<file path="src/rtl/volume_envelope_if.sv">
// volume_envelope_if: sample stream in, envelope level out for the volume meter detector.
interface volume_envelope_if #(
    parameter int WIDTH = 24
);
    logic             in_valid;
    logic [WIDTH-1:0] l_in_s;
    logic [WIDTH-1:0] r_in_s;
    logic [WIDTH-1:0] l_out;
    logic             level_valid;
    modport master (output in_valid, l_in_s, r_in_s, input l_out, level_valid);
    modport slave  (input in_valid, l_in_s, r_in_s, output l_out, level_valid);
endinterface

</file>
<file path="src/rtl/volume_envelope.sv">
// volume_envelope: saturated stereo magnitude, per-window peak hold, level publish.
// Optional gradual fall-off of the published level when VOLUME_DECAY_EN is defined.
module volume_envelope #(
    parameter int WIDTH       = 24,
    parameter int WINDOW      = 1024,
    parameter int DECAY_SHIFT = 3
) (
    input logic               clock,
    input logic               resetn,
    volume_envelope_if.slave  bus
);
    localparam int CW = $clog2(WINDOW);
    localparam logic [WIDTH-1:0] MAXP = {1'b0, {(WIDTH-1){1'b1}}};
    localparam logic [WIDTH-1:0] MINN = {1'b1, {(WIDTH-1){1'b0}}};
    logic [CW-1:0]    cnt;
    logic             end_cnt, last_q, va;
    logic [WIDTH-1:0] mag_q, win_max, l_abs, r_abs, cand, next_level;
    always_comb begin
        l_abs   = bus.l_in_s == MINN ? MAXP : bus.l_in_s[WIDTH-1] ? -bus.l_in_s : bus.l_in_s;
        r_abs   = bus.r_in_s == MINN ? MAXP : bus.r_in_s[WIDTH-1] ? -bus.r_in_s : bus.r_in_s;
        cand    = mag_q > win_max ? mag_q : win_max;
        end_cnt = cnt == CW'(WINDOW - 1);
    end
`ifdef VOLUME_DECAY_EN
    logic [WIDTH-1:0] dq, dstep, dec;
    // A nonzero level always loses at least 1 so the meter reaches 0.
    always_comb begin
        dq         = bus.l_out >> DECAY_SHIFT;
        dstep      = (dq == '0 && bus.l_out != '0) ? WIDTH'(1) : dq;
        dec        = bus.l_out - dstep;
        next_level = cand > dec ? cand : dec;
    end
`else
    assign next_level = cand;
`endif
    always_ff @(posedge clock) begin
        if (!resetn) begin
            cnt             <= '0;
            last_q          <= 1'b0;
            va              <= 1'b0;
            mag_q           <= '0;
            win_max         <= '0;
            bus.l_out       <= '0;
            bus.level_valid <= 1'b0;
        end else begin
            va              <= bus.in_valid;
            bus.level_valid <= 1'b0;
            if (bus.in_valid) begin
                mag_q  <= l_abs > r_abs ? l_abs : r_abs;
                last_q <= end_cnt;
                cnt    <= end_cnt ? '0 : cnt + 1'b1;
            end
            if (va) begin
                win_max <= last_q ? '0 : cand;
                if (last_q) begin
                    bus.l_out       <= next_level;
                    bus.level_valid <= 1'b1;
                end
            end
        end
    end
endmodule

</file>
<file path="src/flat_wrapper.sv">
// flat-port wrapper written by rule: the top's interface ports become plain ports
module volume_envelope_flat 
#(
    parameter int WIDTH       = 24,
    parameter int WINDOW      = 1024,
    parameter int DECAY_SHIFT = 3
)
  (clock, resetn, bus_in_valid, bus_l_in_s, bus_r_in_s, bus_l_out, bus_level_valid);
  volume_envelope_if #(.WIDTH(WIDTH)) bus_i ();
  input logic clock;
  input logic resetn;
  input wire logic [$bits(bus_i.in_valid)-1:0] bus_in_valid;
  input wire logic [$bits(bus_i.l_in_s)-1:0] bus_l_in_s;
  input wire logic [$bits(bus_i.r_in_s)-1:0] bus_r_in_s;
  output wire logic [$bits(bus_i.l_out)-1:0] bus_l_out;
  output wire logic [$bits(bus_i.level_valid)-1:0] bus_level_valid;
  assign bus_i.in_valid = bus_in_valid;
  assign bus_i.l_in_s = bus_l_in_s;
  assign bus_i.r_in_s = bus_r_in_s;
  assign bus_l_out = bus_i.l_out;
  assign bus_level_valid = bus_i.level_valid;
  volume_envelope #(.WIDTH(WIDTH), .WINDOW(WINDOW), .DECAY_SHIFT(DECAY_SHIFT)) u_core (.clock(clock), .resetn(resetn), .bus(bus_i));
endmodule
</file>
<file path="config.mk">
export PLATFORM = asap7
export DESIGN_NAME = volume_envelope_flat
export DESIGN_NICKNAME = d
export VERILOG_FILES = /design/src/rtl/volume_envelope_if.sv /design/src/rtl/volume_envelope.sv /design/src/flat_wrapper.sv
export SDC_FILE = /design/constraint.sdc
export NUM_CORES = 1
export LEC_CHECK = 0
export BUFFER_PORTS_ARGS = -buffer_cell BUFx2_ASAP7_75t_R
export CAP_MARGIN = 20
export CORE_MARGIN = 1
export CORE_UTILIZATION = 50
export CORNER = BC
export DETAILED_ROUTE_END_ITERATION = 10
export PLACE_DENSITY_LB_ADDON = 0.08
export SLEW_MARGIN = 15
export SYNTH_ARGS = -nofsm -noshare
export SYNTH_HDL_FRONTEND = slang
export SYNTH_SLANG_ARGS = --single-unit
</file>
<file path="constraint.sdc">
# times in ps, capacitances in fF
create_clock -name clock -period 375 [get_ports clock]
set_clock_uncertainty 5 [all_clocks]
set_input_delay 18.75 -clock clock [delete_from_list [all_inputs] [get_ports clock]]
set_output_delay 18.75 -clock clock [all_outputs]
set_load 5 [all_outputs]
</file>
Yosys cells after proc, flatten, opt, wreduce, memory -nomap -nowiden --
Cells that the tools add are included. Widths: inputs -> output; s select.
Storage, ports and cells: flip-flop bits (word level) 85, bits of input ports 51
Cells by class: $add $sub $neg 3, $lt $le $gt $ge 2, equality and inequality tests 3, mux-type cells 9, reductions and logical operators 2
Operators by type and width (count):
- $mux 24 | 7
- $eq 24x24->1 const B | 2
- $gt 24x24->1 | 2
- $neg 24->24 | 2
- $add 10x1->10 const B | 1
- $eq 10x10->1 const B | 1
- $mux 10 | 1
- $reduce_and 2->1 | 2
- $mux 1 | 1

Logic depth before layout (Yosys ltp) --
Gate-level depths: netlist of run 1.
depth after elaboration 5, mapped depth 17, depth with buffers taken out 11

Worst setup path before layout of run 1 --
No wires, ideal clock.
kind input port to flip-flop, start point in bus_r_in_s[15], end point reg u_core.mag_q[17], library setup time 15.2 ps, arrival 342.7 ps, path slack 12.1 ps, stages on the path 15, path buffers 5, cells stage by stage BUFx2 > OR4x1 > OR4x1 > OR3x1 > BUFx3 > BUFx3 > NAND2x1 > XNOR2x2 > AND4x1 > AND4x1 > AO221x1 > BUFx6f > BUFx6f > AND3x1 > OA31x2
On the way: word-level cells in the longest chain between the ends 5
RTL lines:
- from (decl) | RTL line flat_wrapper.sv:14 | input wire logic [$bits(bus_i.r_in_s)-1:0] bus_r_in_s;
- $neg 24->24 | RTL line volume_envelope.sv:20 | r_abs = bus.r_in_s == MINN ? MAXP : bus.r_in_s[WIDTH-1] ? -bus.r_in_s : bus.r_in_s;
- $mux 24 | RTL line volume_envelope.sv:20
- $mux 24 (*) | RTL line volume_envelope.sv:20
- $gt 24x24->1 | RTL line volume_envelope.sv:49 | mag_q <= l_abs > r_abs ? l_abs : r_abs;
- $mux 24 (*) | RTL line volume_envelope.sv:49
- to (signal assigned) | RTL line volume_envelope.sv:49
- to (decl) | RTL line volume_envelope.sv:17 | logic [WIDTH-1:0] mag_q, win_max, l_abs, r_abs, cand, next_level;
Every way passes the cells marked *; elsewhere a longest branch is shown, timed or not. A chain may end at the register's enable or synchronous reset.

Worst setup path in the final report of run 1 --
start point reg u_core.mag_q[2], end point reg, netlist name u_core.bus.l_out[11]
On the way: word-level cells in the longest chain between the ends 2
RTL lines:
- $gt 24x24->1 | RTL line volume_envelope.sv:21 | cand = mag_q > win_max ? mag_q : win_max;
- $mux 24 | RTL line volume_envelope.sv:21
No other way between the ends.

==> results of run 1 <==
report_power, final:
part	total, mW	leakage [nW]	switching, mW	internal [mW]
sequential	0.389	13.8	0.0287	0.360
combinational	0.387	52.8	0.184	0.203
clock	0.249	1.73	0.123	0.127
total	1.03	68.3	0.335	0.690
logic make-up after synthesis:
| family | synth area share (%) |
|---|---|
| flops | 25.6 |
| simple gates | 28.7 |
| fa+ha+maj | 1.64 |
| buf+inv | 8.57 |
| compound gates | 27.7 |
| xor+xnor | 7.87 |
critical path, delay by kind of cell (launching register included):
family | cells | cell delay [ps]
AOI/OAI and AO/OA | 9 | 163
DFF | 1 | 58
buffers and inverters | 1 | 31
xor gates and xnor gates | 1 | 27
and+or+nand+nor | 1 | 22
cells in the mapped netlist (all sizes together):
cell type,instances,share of area (%)
OA31,10,2.3
OAI21,17,2.1
AO31,1,0.24
BUF,51,4.5
XOR2,16,2.7
AND3,34,3.1
INV,89,4.1
OR2,42,3.8
OA21,34,3.6
AND5,3,0.37
XNOR2,31,5.2
AO22,3,0.43
MAJ,12,1.6
AOI21,18,2.2
AO21,28,2.6
OAI22,25,3.8
AND2,36,3.3
NAND3,3,0.50
OR4,14,1.5
OR5,10,1.2
OA22,2,0.30
AOI211,4,0.73
AO221,24,3.7
NAND2,56,5.2
DFFHQN,84,26
NOR2,45,4.1
OR3,31,2.9
NOR3,3,0.50
AND4,21,2.2
AOI22,3,0.46
AO32,28,3.4
OA211,16,1.9
path summary, 6_finish.rpt:
kind | end | cells past startpoint | slack, ps
max | u_core.bus.l_out[11] | 12 | 47
min | u_core.mag_q[18] | 3 | 4
max reg2reg | u_core.bus.l_out[11] | 12 | 47
min reg2reg | u_core.win_max[9] | 1 | 30
sequential cells by signal, summed over array words and instances, names as in the netlist:
signal	count
u_core.mag_q	23
u_core.cnt	10
u_core.va	1
u_core.bus.l_out	24
u_core.win_max	24
u_core.bus.level_valid	1
u_core.last_q	1
per-layer routing:
layer / track usage (%) / vias to the layer above
M6: 0 / 0
M2: 21.4 / 3808
M3: 18.5 / 336
M4: 2.16 / 42
M7: 0 / -
M5: 2.71 / 0
M1: - / 2956
area by class of cell:
cell class | instances | area share (%)
clock buffer | 13 | 1.69
clock inverter | 3 | 0.276
inverter | 89 | 3.69
multi-input combinational | 570 | 59.9
sequential | 84 | 23.2
tap | 100 | 2.76
timing repair buffer | 109 | 8.50
stage by stage:
stage / worst slack (ps) / instance area (um2) / std cells / utilization, % / power [mW]
after global placement: 5.33 / 103 / 952 / 55.6 / 0.784
after global routing: 39.6 / 105 / 968 / 56.7 / 1.05
after floorplan: 12.1 / 95.8 / 794 / - / 0.740
final: 46.6 / 105 / 968 / 56.7 / 1.03
after CTS: 48.2 / 105 / 968 / 56.7 / 1.03
after detailed placement: 3.20 / 103 / 952 / 55.6 / 0.788
==> impl_metrics.py, run 1 <==
metrics = {
    "run_status": {
        "status": "finished, final reports clean",
    },
    "drt": {
        "ant_nets": 0,
        "initialDrtViolationCount": 159,
        "wl_per_cell_um": 1.99,
        "totalWireLength_mm": 1.93,
        "dr.pass1.iters": 4,
        "m4_length_um": 142,
        "drc": 0,
        "wl_m3_um": 923,
        "vias": 7142,
        "highest_layer": "M5",
        "wl_m2_um": 795,
        "viasPerCell": 7.38,
    },
    "floorplan": {
        "dieArea_um2": 251,
        "fp.dieW_um": 15.8,
        "initial_core_util_pct": 51.6,
        "core_um2": 186,
        "ios": 76,
        "die-height_um": 15.8,
        "rows": 50,
    },
    "worst_setup_path": {
        "path_cells": "XNOR2x2, OA21x2, OA21x2, OA31x2, OA21x2, OA21x2, OA31x2, OAI21x1, AOI21x1, BUFx6f, OR2x2, AO32x1",
        "cpMostUsedCell": "OA21x2",
        "endpoint_kind": "flop",
        "critPathLaunch": "u_core.mag_q[2]",
        "crit_required_ps": 410,
        "arrival_ps": 363,
        "critPathLaunchType": "flop",
        "criticalPathCategory": "flop to flop",
        "cp_slowest_cell": "DFFHQNx1",
        "crit_path_max_fanout": 40,
        "r2r_start": "u_core.mag_q[2]",
        "crit_path_max_incr_delay_ps": 58,
    },
    "layout": {
        "final_nets": 914,
        "final_common_cell": "INVx1",
        "antenna_cells": 0,
        "regArea_um2": 24.5,
        "final_cell_mix": "INVx1 (89), DFFHQNx1 (84), BUFx2 (76)",
        "fillers": 1002,
        "multi_input_area_um2": 63.1,
        "drive_gt1_share_pct": 37.9,
        "syn_to_final_growth_pct": 10.1,
    },
    "sta": {
        "period_share_pct": 87.6,
        "min_period_ps": 328,
        "fmaxAchievable_ghz": 3.04,
        "fin_tns_setup_ps": 0,
        "setup_viol": 0,
        "finalHoldViolations": 0,
        "rsz0062_at_grt": "no",
        "maxSlewViolCount": 0,
        "holdWs_ps": 3.80,
        "slew_headroom_pct": 63.1,
        "tightest_slew_ps": 118,
    },
    "yosys": {
        "synth_cells": 794,
        "syn_area_per_cell_um2": 0.121,
        "ys_types": 38,
        "syn_area_um2": 95.8,
        "ys_ff_latch": 84,
        "ys_seq_area_share_pct": 25.6,
        "syn-num-nets": 845,
        "ys_warn_count": 1,
    },
    "clock_network": {
        "cts_tree": "built",
        "cts_buffer_depth": 2,
        "cts-resized-gates": 0,
        "numClockSinks": 84,
        "hold_buffers": 0,
        "cts.htree.levels": 3,
        "root_buffer": "BUFx4",
        "cts_made_buffers": 9,
        "cts_setup_buffers": 0,
        "clk_latency_ps": 48,
        "clkTransAtPathRegs_ps": 20,
    },
    "hold_path": {
        "min_from": "bus_in_valid",
        "hp-class": "input pin to flop",
    },
    "global_routing": {
        "grt_max_degree": 41,
        "grt_pass1_vias": 6449,
        "grt_pass1_wl_mm": 3.07,
        "track_usage_pct": 9.23,
        "overflow": 0,
    },
    "job": {
        "cap_violations": 0,
    },
    "placement": {
        "gp_congestion": 0.608,
        "io_buffer_count": 75,
        "hpwl_mm": 1.58,
    },
    "power": {
        "power_density_mw_per_mm2": 9720,
        "leakage_nw": 68.3,
        "vdd_ir_drop_max_uv": 2780,
    },
}
(Power assumes the default switching activity.)
==> run 2: changes to the inputs <==
--- a/config.mk
+++ b/config.mk
@@ -11,7 +11,7 @@
 export CORE_UTILIZATION = 50
 export CORNER = BC
 export DETAILED_ROUTE_END_ITERATION = 10
-export PLACE_DENSITY_LB_ADDON = 0.08
+export PLACE_DENSITY = 0.74
 export SLEW_MARGIN = 15
 export SYNTH_ARGS = -nofsm -noshare
 export SYNTH_HDL_FRONTEND = slang
==> impl_metrics.py, run 2 (synthesis results as in run 1) <==
metrics = {
    "layout": {
        "final_common_cell": "INVx1",
        "syn_to_final_growth_pct": 10.2,
        "fillers": 950,
        "top_regs": "u_core.bus.l_out x24, u_core.win_max x24, u_core.mag_q x23",
        "final_cell_mix": "INVx1 (89), DFFHQNx1 (84), BUFx2 (75)",
        "antenna_cells": 0,
        "regArea_um2": 24.5,
        "stdcell_area_um2": 106,
        "final_nets": 913,
        "drive_gt1_share_pct": 37.8,
        "final_cells": 967,
        "final_core_util_pct": 56.8,
        "multi_input_area_um2": 63.1,
    },
    "sta": {
        "setup_viol": 0,
        "min_period_ps": 322,
        "finalHoldViolations": 0,
        "tightest_slew_ps": 117,
        "rsz0062_at_grt": "no",
        "holdWs_ps": 4.44,
        "period_share_pct": 85.8,
        "maxSlewViolCount": 0,
        "fin_ws_ps": 53.2,
        "fin_tns_setup_ps": 0,
        "fmaxAchievable_ghz": 3.11,
        "slew_headroom_pct": 63.3,
    },
    "clock_network": {
        "root_buffer": "BUFx4",
        "cts_setup_buffers": 0,
        "cts_tree": "built",
        "cts.htree.levels": 3,
        "cts-resized-gates": 0,
        "clk_latency_ps": 49,
        "clkTransAtPathRegs_ps": 19,
        "hold_buffers": 0,
        "cts_buffer_depth": 2,
        "cts_made_buffers": 9,
        "numClockSinks": 84,
    },
    "power": {
        "power_mw": 1.07,
        "power_switching_mw": 0.330,
        "swShare_pct": 31.0,
        "seqPwrFrac_pct": 36.5,
        "power_density_mw_per_mm2": 10100,
        "vdd_ir_drop_max_uv": 4370,
        "pwr-share-clk_pct": 27.6,
        "p_int_mw": 0.736,
        "leakage_nw": 68.5,
        "combPwrFrac_pct": 35.9,
    },
    "drt": {
        "ant_nets": 0,
        "initialDrtViolationCount": 287,
        "vias": 7078,
        "highest_layer": "M5",
        "wl_per_cell_um": 1.87,
        "viasPerCell": 7.32,
        "totalWireLength_mm": 1.81,
        "wl_m3_um": 834,
        "dr.pass1.iters": 4,
        "m4_length_um": 167,
        "wl_m2_um": 766,
        "drc": 0,
    },
    "worst_setup_path": {
        "crit_path_max_incr_delay_ps": 40,
        "crit_path_max_fanout": 21,
        "crit_required_ps": 409,
        "r2r-end": "u_core.win_max[15]",
        "endpoint_kind": "flop",
        "ff2ff_setup_slack_ps": 54,
        "crit_family": "simple AND/OR/NAND/NOR gates",
        "r2r_start": "u_core.mag_q[11]",
        "criticalPathCategory": "input pin to flop",
        "cpMostUsedCell": "AND4x1",
        "arrival_ps": 355,
        "path_cells": "BUFx2, OR4x1, OR3x2, OR3x1, BUFx6f, AO21x1, XOR2x2, AND4x1, AND4x1, AO221x1, BUFx3, AND3x1, OA31x2",
        "cp_slowest_cell": "OR3x2",
        "critPathLaunchType": "input pin",
        "ff2ff_path_depth": 12,
        "path_buf_inv": 3,
    },
    "global_routing": {
        "grt_pass1_vias": 6218,
        "grt_pass1_wl_mm": 2.92,
        "track_usage_pct": 8.70,
        "grt_max_degree": 47,
        "overflow": 0,
    },
    "hold_path": {
        "min_from": "bus_in_valid",
        "hold_path_end": "u_core.mag_q[3]",
        "whs_path_depth": 3,
        "hp-class": "input pin to flop",
    },
    "floorplan": {
        "rows": 50,
        "fp.dieW_um": 15.8,
        "ios": 76,
        "core_um2": 186,
        "die-height_um": 15.8,
        "dieArea_um2": 251,
        "initial_core_util_pct": 51.6,
    },
    "placement": {
        "place_inst": 951,
        "post_dp_cell_area_um2": 103,
        "io_buffer_count": 75,
        "hpwl_mm": 1.47,
        "dp_slack_ps": 3.47,
        "gp_congestion": 0.649,
    },
    "run_status": {
        "status": "finished, final reports clean",
    },
    "job": {
        "cap_violations": 0,
    },
}
-- run 2: final cells by class --
class,count,area share (%)
Sequential cell,84,23.2
Tap cell,100,2.76
Clock inverter,2,0.166
Inverter,89,3.69
Multi-Input combinational cell,570,59.8
Timing Repair Buffer,108,8.18
Clock buffer,14,2.25
-- run 2: worst min-delay path, stage by stage --
cell and delay, ps:
BUFx2 11, INVx1 19, OA31x2 20
-- run 2: worst max path at each step --
stage                                start                  to  slack (ps)  cells past startpoint
after detailed placement    bus_l_in_s[13]     u_core.mag_q[9]           3                     14
after floorplan             bus_r_in_s[15]    u_core.mag_q[17]          12                     15
final                        bus_r_in_s[2]    u_core.mag_q[17]          53                     13
after global placement      bus_l_in_s[13]     u_core.mag_q[9]           4                     14
after CTS                 u_core.mag_q[11]   u_core.win_max[8]          58                     12
after global routing      u_core.mag_q[11]  u_core.win_max[15]          46                     12
-- run 2: per-layer routing --
metal  GRT usage (%)  vias up
M5              2.10        0
M4              1.99       33
M2              21.9     3754
M7                 0        -
M6                 0        0
M1                 -     2954
M3              16.4      337
-- run 2: power by group through the flow --
stage	logic [mW]	clock network, mW	registers, mW
6_report	0.383	0.294	0.389
4_1_cts	0.381	0.297	0.389
2_1_floorplan	0.346	0	0.394
5_1_grt	0.398	0.307	0.390
3_3_place_gp	0.379	0	0.402
3_5_place_dp	0.381	0	0.402
